`src/rtl/uart_tx_arbiter.sv`:
```
// Arbitrates the shared UART transmit framer between the request queue and the
// response queue. Responses have priority, and a burst limit keeps requests from starving.
module uart_tx_arbiter #(
    parameter int MAX_RES_BURST = 3,
    parameter int TIMEOUT       = 1023,
    parameter int TW            = 10
) (
    input  logic        CLK,
    input  logic        RST,
    input  logic        tx_vld,
    input  logic [55:0] tx_data,
    input  logic [2:0]  tx_cmd,
    output logic        tx_ren,
    input  logic        res_vld,
    input  logic [55:0] res_data,
    input  logic [2:0]  res_cmd,
    output logic        res_ren,
    input  logic        frm_dbusy,
    output logic [55:0] frm_pdata,
    output logic [2:0]  frm_cmd,
    output logic        frm_vld,
    output logic        frm_sel,
    output logic        arb_busy,
    output logic        cmd_err,
    output logic        timeout_err
);

    localparam int SW = (MAX_RES_BURST < 1) ? 1 : $clog2(MAX_RES_BURST + 1);
    localparam logic [SW-1:0] STREAK_MAX = SW'(MAX_RES_BURST);
    localparam logic [TW-1:0] TMO        = TW'(TIMEOUT);

    typedef enum logic [1:0] {IDLE, CHECK, PRESENT, ACTIVE} state_t;

    state_t        state, state_nxt;
    logic [SW-1:0] streak, streak_nxt;
    logic [TW-1:0] timer, timer_nxt;
    logic [55:0]   pdata_nxt;
    logic [2:0]    cmd_nxt;
    logic          sel_nxt, vld_nxt, tx_ren_nxt, res_ren_nxt, cmd_err_nxt, tmo_nxt;
    logic          res_win;

    function automatic logic cmd_legal(input logic [2:0] c);
        return (c == 3'd2) || (c == 3'd3) || (c == 3'd4);
    endfunction

    function automatic logic [SW-1:0] streak_inc(input logic [SW-1:0] s);
        return (s == STREAK_MAX) ? s : s + 1'b1;
    endfunction

    always_comb begin
        state_nxt   = state;
        streak_nxt  = streak;
        timer_nxt   = timer;
        pdata_nxt   = frm_pdata;
        cmd_nxt     = frm_cmd;
        sel_nxt     = frm_sel;
        vld_nxt     = frm_vld;
        tx_ren_nxt  = 1'b0;
        res_ren_nxt = 1'b0;
        cmd_err_nxt = 1'b0;
        tmo_nxt     = 1'b0;
        res_win     = res_vld && !(tx_vld && (streak == STREAK_MAX));

        case (state)
            IDLE: begin
                if ((tx_vld || res_vld) && !frm_dbusy) begin
                    timer_nxt = '0;
                    state_nxt = CHECK;
                    if (res_win) begin
                        pdata_nxt   = res_data;
                        cmd_nxt     = res_cmd;
                        sel_nxt     = 1'b1;
                        res_ren_nxt = 1'b1;
                        streak_nxt  = tx_vld ? streak_inc(streak) : '0;
                    end else begin
                        pdata_nxt  = tx_data;
                        cmd_nxt    = tx_cmd;
                        sel_nxt    = 1'b0;
                        tx_ren_nxt = 1'b1;
                        streak_nxt = '0;
                    end
                end
            end
            CHECK: begin
                if (!cmd_legal(frm_cmd)) begin
                    cmd_err_nxt = 1'b1;
                    state_nxt   = IDLE;
                end else begin
                    vld_nxt   = 1'b1;
                    state_nxt = PRESENT;
                end
            end
            PRESENT, ACTIVE: begin
                timer_nxt = timer + 1'b1;
                // A timeout wins even if the framer changes busy on the same edge
                if (timer_nxt == TMO) begin
                    tmo_nxt   = 1'b1;
                    vld_nxt   = 1'b0;
                    state_nxt = IDLE;
                end else if ((state == PRESENT) && frm_dbusy) begin
                    vld_nxt   = 1'b0;
                    state_nxt = ACTIVE;
                end else if ((state == ACTIVE) && !frm_dbusy) begin
                    state_nxt = IDLE;
                end
            end
            default: state_nxt = IDLE;
        endcase
    end

    always_ff @(posedge CLK) begin
        if (!RST) begin
            state       <= IDLE;
            streak      <= '0;
            timer       <= '0;
            frm_pdata   <= '0;
            frm_cmd     <= '0;
            frm_sel     <= 1'b0;
            frm_vld     <= 1'b0;
            tx_ren      <= 1'b0;
            res_ren     <= 1'b0;
            cmd_err     <= 1'b0;
            timeout_err <= 1'b0;
            arb_busy    <= 1'b0;
        end else begin
            state       <= state_nxt;
            streak      <= streak_nxt;
            timer       <= timer_nxt;
            frm_pdata   <= pdata_nxt;
            frm_cmd     <= cmd_nxt;
            frm_sel     <= sel_nxt;
            frm_vld     <= vld_nxt;
            tx_ren      <= tx_ren_nxt;
            res_ren     <= res_ren_nxt;
            cmd_err     <= cmd_err_nxt;
            timeout_err <= tmo_nxt;
            arb_busy    <= (state_nxt != IDLE);
        end
    end

endmodule

```
`config.mk`:
```
export PLATFORM = asap7
export DESIGN_NAME = uart_tx_arbiter
export DESIGN_NICKNAME = d
export VERILOG_FILES = /design/src/rtl/uart_tx_arbiter.sv
export SDC_FILE = /design/constraint.sdc
export NUM_CORES = 1
export LEC_CHECK = 0
export BUFFER_PORTS_ARGS = -buffer_cell BUFx4_ASAP7_75t_R
export CORE_ASPECT_RATIO = 1.1
export CORE_MARGIN = 1
export CORE_UTILIZATION = 41
export CORNER = BC
export CTS_CLUSTER_SIZE = 20
export DETAILED_ROUTE_END_ITERATION = 16
export PLACE_DENSITY = 0.72
export SLEW_MARGIN = 5
export SYNTH_ARGS = -nofsm -noshare
export SYNTH_HDL_FRONTEND = slang
export SYNTH_SLANG_ARGS = --single-unit
```
`constraint.sdc`:
```
# times in ps, capacitances in fF
create_clock -name CLK -period 180 [get_ports CLK]
set_input_delay 18 -clock CLK [delete_from_list [all_inputs] [get_ports CLK]]
set_output_delay 18 -clock CLK [all_outputs]
set_load 2 [all_outputs]
```
==> results of run 1 <==
## cell families (layout without fill, tap and decap cells)
group,after synthesis,count (layout)
buffers and inverters,129,355
DFF,80,80
AOI/OAI and AO/OA,262,262
xor gates and xnor gates,4,4
and+or+nand+nor,43,43
## sequential cells by signal, indices dropped and copies added (netlist names)
signal and flops:
frm_pdata 56, timer 10, frm_cmd 3, state 2, streak 2, arb_busy 1
cmd_err 1, frm_sel 1, frm_vld 1, res_ren 1, timeout_err 1, tx_ren 1
## per-stage QoR
step           cell area, µm²  cells
2_1_floorplan            62.3    518
3_3_place_gp             84.0    782
3_5_place_dp             84.0    782
4_1_cts                  86.3    798
5_1_grt                  89.2    838
6_report                 89.2    838
## routing by layer
| layer | vias up | global-route usage, % |
|---|---|---|
| M7 | - | 0 |
| M6 | 0 | 0 |
| M5 | 0 | 4.52 |
| M4 | 120 | 5.94 |
| M3 | 362 | 18.7 |
| M2 | 2960 | 18.9 |
| M1 | 2243 | - |
## critical path, cell delays in order (launching register included)
cell	delay [ps]
DFFHQNx1	42
OR2x2	25
BUFx3	28
OA211x2	32
AO21x1	17
OA21x2	17
## placed cells by master, fill, tap and decap left out, drive strengths merged, types with 3 or more instances in the layout
cell type	netlist	layout
DFFHQN	80	80
OAI21	5	5
XOR2	3	3
NOR2	4	4
OR5	4	4
OA211	63	63
OR3	8	8
INV	79	81
OR2	4	4
OR4	3	3
BUF	50	274
AO21	63	63
AND2	8	8
AND3	9	9
OA21	125	125
## power breakdown
| group | internal [mW] | switching, mW |
|---|---|---|
| Combinational | 0.353 | 0.216 |
| Sequential | 0.739 | 0.0164 |
| Clock | 0.324 | 0.241 |
## layout make-up
type,instances,area [µm²]
Fill cell,795,59.5
Multi-Input combinational cell,309,31.8
Timing Repair Buffer,260,25.6
Sequential cell,80,23.3
Inverter,79,3.46
Tap cell,94,2.74
Clock buffer,14,2.17
Clock inverter,2,0.146
## worst max path at each step
stage,start,to,slack [ps],cells after the start
after floorplan,timer[3],arb_busy,4,4
after global placement,tx_vld,frm_pdata[54],14,6
after detailed placement,timer[4],arb_busy,13,4
after CTS,streak[1],frm_pdata[35],13,5
after global routing,state[1],frm_pdata[47],6,4
final,streak[1],frm_pdata[55],11,5
==> run_summary.xml, run 1 <==
<?xml version="1.0" encoding="UTF-8"?>
<metrics>
  <group name="outcome">
    <metric name="run_status" unit="">completed</metric>
  </group>
  <group name="setup_path">
    <metric name="endpoint_arrival_time_on_the_critical_path" unit="ps">216</metric>
    <metric name="worst-r2r-cell-count" unit="">5</metric>
    <metric name="regToRegStartpoint" unit="">streak[1]</metric>
    <metric name="timing.critical_path.required" unit="ps">227</metric>
    <metric name="r2r-end" unit="">frm_pdata[55]</metric>
    <metric name="critPathCaptureType" unit="">flip-flop</metric>
    <metric name="cp_class" unit="">flip-flop to flip-flop</metric>
    <metric name="start_kind" unit="">flip-flop</metric>
    <metric name="worst-path-max-fanout" unit="">27</metric>
    <metric name="rrSetupSlack" unit="ps">11</metric>
  </group>
  <group name="global_route">
    <metric name="grt_start_max_net_pins" unit="">44</metric>
    <metric name="globalRoute.totalOverflow" unit="">0</metric>
    <metric name="track_usage" unit="%">9.75</metric>
    <metric name="vias_in_the_first_global_route" unit="">5438</metric>
    <metric name="grt_first_pass_wirelength" unit="µm">2600</metric>
  </group>
  <group name="route">
    <metric name="drtPass1Iterations" unit="">3</metric>
    <metric name="dr_wl_m3" unit="µm">767</metric>
    <metric name="detail_route.wirelength" unit="µm">1640</metric>
    <metric name="drtIter0Drc" unit="">88</metric>
    <metric name="routed_via_density" unit="">6.78</metric>
    <metric name="route.top_layer_used" unit="">M5</metric>
    <metric name="wl_m2" unit="µm">580</metric>
    <metric name="num_vias" unit="">5685</metric>
    <metric name="drc" unit="">0</metric>
    <metric name="final_antenna_net_count" unit="">0</metric>
    <metric name="wl_per_cell" unit="µm">1.96</metric>
    <metric name="m4_wirelength" unit="µm">197</metric>
  </group>
  <group name="synth">
    <metric name="synth-seq-area-share" unit="%">37.4</metric>
    <metric name="netlist_top_cells_count" unit="">125 x OA21x2, 80 x DFFHQNx1, 79 x INVx1</metric>
    <metric name="synth_warn" unit="">1</metric>
    <metric name="yosys.cell_types.count" unit="">25</metric>
    <metric name="mappedNetlistNets" unit="">641</metric>
    <metric name="synth_top_area_share" unit="%">37.4</metric>
    <metric name="synth_xor_area_share" unit="%">1.03</metric>
    <metric name="synth_fa_ha_area_share" unit="%">0</metric>
    <metric name="fraction_of_the_mapped_netlist_area_in_compound_gates" unit="%">43.5</metric>
    <metric name="synth.cell_area" unit="µm²">62.3</metric>
    <metric name="ys_seq_elements" unit="">80</metric>
    <metric name="synth_cells" unit="">518</metric>
    <metric name="synth.avg_cell_area" unit="µm²">0.120</metric>
    <metric name="largest_family_of_logic_cells_by_synthesized_area" unit="">compound AO/OA/AOI/OAI gates</metric>
    <metric name="synth-simple-area-share" unit="%">6.39</metric>
    <metric name="synthArstFlopShare" unit="%">0</metric>
    <metric name="yosys.cell_count.top_type" unit="">OA21x2</metric>
    <metric name="post-synth-top-area-cell" unit="">DFFHQNx1</metric>
    <metric name="synth_top_flop_cell" unit="">DFFHQNx1</metric>
    <metric name="post_synth_main_area_contributors" unit="">DFFHQNx1 37%, OA21x2 20%, OA211x2 12%, AO21x1 8.8%, INVx1 5.5%</metric>
  </group>
  <group name="timing">
    <metric name="worst_max_slew_pin_slew" unit="ps">63.3</metric>
    <metric name="final_period_minus_worst_setup_slack" unit="ps">169</metric>
    <metric name="fin_hold_ws" unit="ps">2.42</metric>
    <metric name="timing.clock.skew" unit="ps">3.08</metric>
    <metric name="finalCritPeriodShare" unit="%">94.0</metric>
    <metric name="max_freq" unit="MHz">5910</metric>
    <metric name="rsz0062_at_grt" unit="">no</metric>
    <metric name="report.final.hold_viol_count" unit="">0</metric>
    <metric name="worst_slack" unit="ps">10.9</metric>
    <metric name="finalSetupViolCount" unit="">0</metric>
    <metric name="totalNegativeSetupSlack" unit="ps">0</metric>
    <metric name="relSlewSlack" unit="%">80.2</metric>
    <metric name="slew_violations" unit="">0</metric>
  </group>
  <group name="floorplanning">
    <metric name="fp.dieH" unit="µm">14.9</metric>
    <metric name="core_area" unit="µm²">149</metric>
    <metric name="starting_density_of_the_core" unit="%">41.9</metric>
    <metric name="dieWidth" unit="µm">13.8</metric>
    <metric name="top_level_ports" unit="">189</metric>
    <metric name="fp-row-count" unit="">47</metric>
    <metric name="floorplan.die_area" unit="µm²">205</metric>
  </group>
  <group name="place">
    <metric name="routabilityCongestion" unit="">0.572</metric>
    <metric name="dp_worst_setup_slack" unit="ps">12.9</metric>
    <metric name="hpwl_reported_at_the_end_of_detailed_placement" unit="µm">1240</metric>
    <metric name="i_o_buffers" unit="">188</metric>
  </group>
  <group name="clocking">
    <metric name="post_cts_resized" unit="">0</metric>
    <metric name="clock_tree.root_cell" unit="">BUFx4</metric>
    <metric name="clock_latency" unit="ps">48</metric>
    <metric name="cts_max_path_buffers" unit="">2</metric>
    <metric name="clkSlewWorstSetupHoldPaths" unit="ps">19</metric>
    <metric name="cts_post_setup_buffers_inserted" unit="">0</metric>
    <metric name="clk_sink_count" unit="">80</metric>
    <metric name="tritoncts" unit="">built</metric>
    <metric name="number_of_clock_buffers_inserted_by_tritoncts" unit="">9</metric>
    <metric name="cts.hold.buffers_added" unit="">0</metric>
    <metric name="h_tree_lvl_count" unit="">3</metric>
  </group>
  <group name="pwr">
    <metric name="total_power" unit="mW">1.89</metric>
    <metric name="ir_worst_vdd" unit="V">0.00602</metric>
    <metric name="power.leakage" unit="nW">58.1</metric>
    <metric name="power_density_over_cell_area" unit="mW/mm²">21200</metric>
  </group>
  <group name="worst_hold_path">
    <metric name="hold_path.class" unit="">input port to flip-flop</metric>
    <metric name="hold_path_depth" unit="">3</metric>
    <metric name="hold-path-endpoint" unit="">frm_pdata[10]</metric>
    <metric name="holdCritStartpoint" unit="">tx_data[10]</metric>
  </group>
  <group name="cells_and_area">
    <metric name="drive_gt1_share" unit="%">65.1</metric>
    <metric name="area.growth.synth_to_final" unit="%">43.1</metric>
    <metric name="n_antenna_cell" unit="">0</metric>
    <metric name="finalNetCount" unit="">862</metric>
    <metric name="post-route-util" unit="%">60.0</metric>
  </group>
  <group name="job">
    <metric name="drv_cap" unit="">0</metric>
  </group>
</metrics>
Power figures use the tool's default switching activity.
==> run 2, diff against run 1 <==
Settings changed: PLACE_DENSITY 0.72 to 0.79, SKIP_LAST_GASP set to 1.
==> run_summary.xml, run 2 (synthesized netlist as in run 1, its figures left out) <==
<?xml version="1.0" encoding="UTF-8"?>
<metrics>
  <group name="outcome">
    <metric name="run_status" unit="">completed</metric>
  </group>
  <group name="timing">
    <metric name="rsz0062_at_grt" unit="">no</metric>
    <metric name="finalSetupViolCount" unit="">0</metric>
    <metric name="finalCritPeriodShare" unit="%">95.0</metric>
    <metric name="worst_max_slew_pin_slew" unit="ps">74.1</metric>
    <metric name="slew_violations" unit="">0</metric>
    <metric name="max_freq" unit="MHz">5850</metric>
    <metric name="totalNegativeSetupSlack" unit="ps">0</metric>
    <metric name="report.final.hold_viol_count" unit="">0</metric>
    <metric name="final_period_minus_worst_setup_slack" unit="ps">171</metric>
    <metric name="relSlewSlack" unit="%">76.9</metric>
    <metric name="timing.clock.skew" unit="ps">3.87</metric>
  </group>
  <group name="cells_and_area">
    <metric name="finalNetCount" unit="">818</metric>
    <metric name="mostFrequentLayoutCell" unit="">BUFx4</metric>
    <metric name="area.growth.synth_to_final" unit="%">36.7</metric>
    <metric name="n_antenna_cell" unit="">0</metric>
    <metric name="largestRegisters" unit="">frm_pdata (56), timer (10), frm_cmd (3)</metric>
    <metric name="largest_register" unit="">frm_pdata</metric>
    <metric name="largest_register_ff_count" unit="">56</metric>
    <metric name="drive_gt1_share" unit="%">62.8</metric>
    <metric name="layout.cells.most_common_list" unit="">197 x BUFx4, 125 x OA21x2, 80 x DFFHQNx1, 79 x INVx1</metric>
  </group>
  <group name="route">
    <metric name="detail_route.wirelength" unit="µm">1630</metric>
    <metric name="final_antenna_net_count" unit="">0</metric>
    <metric name="routed_via_density" unit="">6.86</metric>
    <metric name="drc" unit="">0</metric>
    <metric name="num_vias" unit="">5435</metric>
    <metric name="drtPass1Iterations" unit="">4</metric>
    <metric name="wl_per_cell" unit="µm">2.05</metric>
    <metric name="drtIter0Drc" unit="">106</metric>
  </group>
  <group name="clocking">
    <metric name="cts_max_path_buffers" unit="">2</metric>
    <metric name="cts_post_setup_buffers_inserted" unit="">0</metric>
    <metric name="post_cts_resized" unit="">0</metric>
    <metric name="clock_tree.root_cell" unit="">BUFx4</metric>
    <metric name="number_of_clock_buffers_inserted_by_tritoncts" unit="">9</metric>
    <metric name="tritoncts" unit="">built</metric>
    <metric name="clkSlewWorstSetupHoldPaths" unit="ps">20</metric>
    <metric name="h_tree_lvl_count" unit="">3</metric>
    <metric name="clock_latency" unit="ps">48</metric>
    <metric name="clk_sink_count" unit="">80</metric>
  </group>
  <group name="setup_path">
    <metric name="r2r-end" unit="">streak[0]</metric>
    <metric name="endpoint_arrival_time_on_the_critical_path" unit="ps">209</metric>
    <metric name="worst-path-max-fanout" unit="">34</metric>
    <metric name="regToRegStartpoint" unit="">state[1]</metric>
    <metric name="worst-r2r-cell-count" unit="">4</metric>
    <metric name="setup.worst_path.start" unit="">state[1]</metric>
    <metric name="timing.critical_path.required" unit="ps">218</metric>
    <metric name="cp-endpoint" unit="">streak[0]</metric>
    <metric name="rrSetupSlack" unit="ps">9</metric>
    <metric name="start_kind" unit="">flip-flop</metric>
    <metric name="cp_class" unit="">flip-flop to flip-flop</metric>
    <metric name="critPathCaptureType" unit="">flip-flop</metric>
  </group>
  <group name="global_route">
    <metric name="globalRoute.totalOverflow" unit="">0</metric>
    <metric name="track_usage" unit="%">9.59</metric>
    <metric name="grt_first_pass_wirelength" unit="µm">2590</metric>
    <metric name="grt_start_max_net_pins" unit="">50</metric>
    <metric name="vias_in_the_first_global_route" unit="">5419</metric>
  </group>
  <group name="floorplanning">
    <metric name="floorplan.die_area" unit="µm²">205</metric>
    <metric name="dieWidth" unit="µm">13.8</metric>
    <metric name="starting_density_of_the_core" unit="%">41.9</metric>
    <metric name="top_level_ports" unit="">189</metric>
    <metric name="fp.dieH" unit="µm">14.9</metric>
    <metric name="fp-row-count" unit="">47</metric>
    <metric name="core_area" unit="µm²">149</metric>
  </group>
  <group name="job">
    <metric name="drv_cap" unit="">0</metric>
  </group>
  <group name="place">
    <metric name="routabilityCongestion" unit="">0.584</metric>
    <metric name="hpwl_reported_at_the_end_of_detailed_placement" unit="µm">1240</metric>
    <metric name="i_o_buffers" unit="">188</metric>
  </group>
  <group name="pwr">
    <metric name="total_power" unit="mW">1.79</metric>
    <metric name="power_density_over_cell_area" unit="mW/mm²">21000</metric>
    <metric name="ir_worst_vdd" unit="V">0.00561</metric>
    <metric name="power.leakage" unit="nW">55.1</metric>
  </group>
  <group name="worst_hold_path">
    <metric name="hold_path.class" unit="">input port to flip-flop</metric>
  </group>
</metrics>
run 2: timing repair:
action                                  CTS  global route
hold buffers                              0             1
endpoints found under the setup margin    0            29
endpoints found under the hold margin     0             1
run 2: area by class of cell:
cell class              instances  area (µm²)
clock inverters                 1      0.0729
multi-input cells             309        31.8
clock buffers                  13        1.82
inverters                      79        3.46
well taps                      94        2.74
repair buffers                216        22.0
fillers                       746        63.5
flip-flops and latches         80        23.3
run 2: power breakdown:
part	total, mW	internal, mW	switching [mW]
Combinational	0.543	0.334	0.210
Sequential	0.756	0.740	0.0166
Clock	0.486	0.260	0.226
Total	1.79	1.33	0.453
run 2: critical path, stage by stage, from the launching register on:
cell and delay [ps]:
DFFHQNx1 54, AND4x1 35, BUFx6f 24, XNOR2x2 27, AND3x1 18
run 2: worst min-delay path by stage:
| stage | from | end | depth (start not counted) |
|---|---|---|---|
| 2_1_floorplan | frm_dbusy | state[0] | 2 |
| 3_3_place_gp | streak[1] | streak[1] | 2 |
| 3_5_place_dp | streak[1] | streak[1] | 2 |
| 4_1_cts | tx_data[29] | frm_pdata[29] | 3 |
| 5_1_grt | tx_data[20] | frm_pdata[20] | 3 |
| 6_report | tx_data[40] | frm_pdata[40] | 3 |
run 2: stage by stage:
step | setup slack, ps | hold WS [ps] | util, % | instance area [µm²] | instances
2_1_floorplan | 4.19 | 32.7 | - | 62.3 | 518
3_3_place_gp | 9.48 | 43.8 | 56.0 | 83.2 | 777
3_5_place_dp | 6.81 | 44.8 | 56.0 | 83.2 | 777
4_1_cts | 9.78 | 1.45 | 57.3 | 85.1 | 791
5_1_grt | 4.16 | 0.184 | 57.3 | 85.2 | 792
6_report | 9.07 | 2.44 | 57.3 | 85.2 | 792
run 2: routing by layer:
layer | vias to the layer above | GRT usage, % | part of all wire [%] | wire length [µm]
M2 | 2810 | 19.1 | 36 | 577
M5 | 0 | 4.50 | 7.0 | 114
M6 | 0 | 0 | 0 | 0
M7 | - | 0 | 0 | 0
M1 | 2152 | - | - | -
M3 | 363 | 18.7 | 46 | 748
M4 | 110 | 4.85 | 11 | 184
==> run 3, diff against run 2 <==
Settings changed: CORE_MARGIN 1 to 1.5.
==> run_summary.xml, run 3 (synthesized netlist as in run 1, its figures left out) <==
<?xml version="1.0" encoding="UTF-8"?>
<metrics>
  <group name="outcome">
    <metric name="run_status" unit="">completed</metric>
  </group>
  <group name="route">
    <metric name="final_antenna_net_count" unit="">0</metric>
    <metric name="drc" unit="">0</metric>
    <metric name="drtIter0Drc" unit="">97</metric>
    <metric name="detail_route.wirelength" unit="µm">1750</metric>
    <metric name="drtPass1Iterations" unit="">3</metric>
    <metric name="num_vias" unit="">5682</metric>
    <metric name="wl_per_cell" unit="µm">2.16</metric>
    <metric name="routed_via_density" unit="">7.01</metric>
  </group>
  <group name="timing">
    <metric name="worst_slack" unit="ps">4.92</metric>
    <metric name="slew_violations" unit="">0</metric>
    <metric name="timing.clock.skew" unit="ps">2.46</metric>
    <metric name="final_period_minus_worst_setup_slack" unit="ps">175</metric>
    <metric name="fin_hold_ws" unit="ps">1.71</metric>
    <metric name="finalSetupViolCount" unit="">0</metric>
    <metric name="finalCritPeriodShare" unit="%">97.3</metric>
    <metric name="totalNegativeSetupSlack" unit="ps">0</metric>
    <metric name="rsz0062_at_grt" unit="">no</metric>
    <metric name="max_freq" unit="MHz">5710</metric>
    <metric name="worst_max_slew_pin_slew" unit="ps">81.0</metric>
    <metric name="relSlewSlack" unit="%">74.7</metric>
    <metric name="report.final.hold_viol_count" unit="">0</metric>
  </group>
  <group name="cells_and_area">
    <metric name="largest_register" unit="">frm_pdata</metric>
    <metric name="finalNetCount" unit="">835</metric>
    <metric name="total_area_of_multi_input_combinational_cells" unit="µm²">31.8</metric>
    <metric name="drive_gt1_share" unit="%">63.9</metric>
    <metric name="largest_register_ff_count" unit="">56</metric>
    <metric name="mostFrequentLayoutCell" unit="">BUFx4</metric>
    <metric name="seq_area" unit="µm²">23.3</metric>
    <metric name="n_fill_cell" unit="">778</metric>
    <metric name="largestRegisters" unit="">frm_pdata (56), timer (10), frm_cmd (3)</metric>
    <metric name="post-route-util" unit="%">58.5</metric>
    <metric name="layout.cells.most_common_list" unit="">197 x BUFx4, 125 x OA21x2, 79 x INVx1, 79 x DFFHQNx1</metric>
    <metric name="area.growth.synth_to_final" unit="%">39.5</metric>
    <metric name="n_antenna_cell" unit="">0</metric>
  </group>
  <group name="worst_hold_path">
    <metric name="holdCritStartpoint" unit="">tx_data[52]</metric>
    <metric name="hold_path_depth" unit="">3</metric>
    <metric name="hold-path-endpoint" unit="">frm_pdata[52]</metric>
    <metric name="hold_path.class" unit="">input port to flip-flop</metric>
  </group>
  <group name="setup_path">
    <metric name="rrSetupSlack" unit="ps">5</metric>
    <metric name="critPathBufInv" unit="">3</metric>
    <metric name="worst-r2r-cell-count" unit="">5</metric>
    <metric name="regToRegStartpoint" unit="">state[1]</metric>
    <metric name="critPathCaptureType" unit="">flip-flop</metric>
    <metric name="worst-path-max-fanout" unit="">32</metric>
    <metric name="start_kind" unit="">flip-flop</metric>
    <metric name="r2r-end" unit="">frm_pdata[46]</metric>
    <metric name="timing.critical_path.required" unit="ps">225</metric>
    <metric name="critical_path.max_stage_delay" unit="ps">53</metric>
    <metric name="endpoint_arrival_time_on_the_critical_path" unit="ps">220</metric>
    <metric name="cp_class" unit="">flip-flop to flip-flop</metric>
    <metric name="path_cells" unit="">INVx1 -&gt; OR4x1 -&gt; BUFx6f -&gt; BUFx6f -&gt; OA21x2</metric>
    <metric name="critPathMostFrequentCell" unit="">BUFx6f</metric>
    <metric name="critical_path.top_delay_family" unit="">buffers and inverters</metric>
    <metric name="worst_path_max_delay_cell" unit="">DFFHQNx2</metric>
  </group>
  <group name="place">
    <metric name="routabilityCongestion" unit="">0.575</metric>
    <metric name="dp_worst_setup_slack" unit="ps">6.83</metric>
    <metric name="hpwl_reported_at_the_end_of_detailed_placement" unit="µm">1350</metric>
    <metric name="i_o_buffers" unit="">188</metric>
  </group>
  <group name="clocking">
    <metric name="clock_tree.root_cell" unit="">BUFx4</metric>
    <metric name="h_tree_lvl_count" unit="">3</metric>
    <metric name="number_of_clock_buffers_inserted_by_tritoncts" unit="">9</metric>
    <metric name="clkSlewWorstSetupHoldPaths" unit="ps">19</metric>
    <metric name="clk_sink_count" unit="">80</metric>
    <metric name="cts_max_path_buffers" unit="">2</metric>
    <metric name="tritoncts" unit="">built</metric>
    <metric name="clock_latency" unit="ps">47</metric>
    <metric name="cts_post_setup_buffers_inserted" unit="">0</metric>
  </group>
  <group name="floorplanning">
    <metric name="starting_density_of_the_core" unit="%">41.9</metric>
    <metric name="top_level_ports" unit="">189</metric>
    <metric name="fp.dieH" unit="µm">15.9</metric>
    <metric name="floorplan.die_area" unit="µm²">235</metric>
    <metric name="core_area" unit="µm²">149</metric>
    <metric name="dieWidth" unit="µm">14.8</metric>
    <metric name="fp-row-count" unit="">47</metric>
  </group>
  <group name="pwr">
    <metric name="ir_worst_vdd" unit="V">0.00496</metric>
    <metric name="power_density_over_cell_area" unit="mW/mm²">21400</metric>
    <metric name="total_power" unit="mW">1.86</metric>
    <metric name="power.leakage" unit="nW">56.5</metric>
  </group>
  <group name="global_route">
    <metric name="grt_first_pass_wirelength" unit="µm">2640</metric>
    <metric name="track_usage" unit="%">8.85</metric>
    <metric name="globalRoute.totalOverflow" unit="">0</metric>
    <metric name="grt_start_max_net_pins" unit="">52</metric>
    <metric name="vias_in_the_first_global_route" unit="">5371</metric>
  </group>
  <group name="job">
    <metric name="drv_cap" unit="">0</metric>
  </group>
</metrics>
==> run 3: cell type report <==
class | instances | area share, %
multi-input combinational | 309 | 36.5
inverter | 79 | 3.97
timing repair buffer | 233 | 26.9
clock inverter | 1 | 0.134
tap | 94 | 3.15
clock buffer | 15 | 2.50
sequential | 80 | 26.8
==> run 3: worst max-delay path by stage <==
stage / start / to / cells after the start
finish: state[1] / frm_pdata[46] / 5
global route: state[1] / frm_pdata[46] / 5
CTS: state[1] / frm_pdata[46] / 5
detailed placement: res_vld / frm_pdata[24] / 6
global placement: res_vld / frm_pdata[11] / 6
floorplan: timer[3] / arb_busy / 4
==> run 3: routing by layer <==
layer | wire length, µm | part of all wire [%] | vias to the layer above | global-route usage, %
M7 | 0 | 0 | - | 0
M6 | 0 | 0 | 0 | 0
M5 | 118 | 6.7 | 0 | 3.82
M4 | 236 | 13 | 118 | 5.42
M3 | 806 | 46 | 422 | 17.2
M2 | 593 | 34 | 2954 | 17.0
M1 | - | - | 2188 | -
==> run 3: worst reg2reg max path, delay by kind of cell (launching register included) <==
family | cells | stage delay [ps]
flip-flops | 1 | 53
buffers and inverters | 3 | 70
AO/OA/AOI/OAI | 1 | 19
AND/OR/NAND/NOR | 1 | 31
==> run 3: what timing repair did <==
item                       CTS  global route
gates resized for setup      0             1
hold buffers                 0            15
setup endpoints to repair    0             5
hold endpoints to repair     0            15
==> run 3: power by group <==
group	internal (mW)	switching, mW	leakage, nW
clock	0.313	0.241	1.96
combinational	0.341	0.215	41.5
sequential	0.739	0.0165	13.0
total	1.39	0.472	56.5
==> run 3: metrics by stage <==
stage / area, µm² / std cells
after floorplan: 62.3 / 518
after global placement: 83.6 / 780
after detailed placement: 83.6 / 780
after CTS: 85.8 / 796
after global routing: 87.0 / 811
final: 87.0 / 811
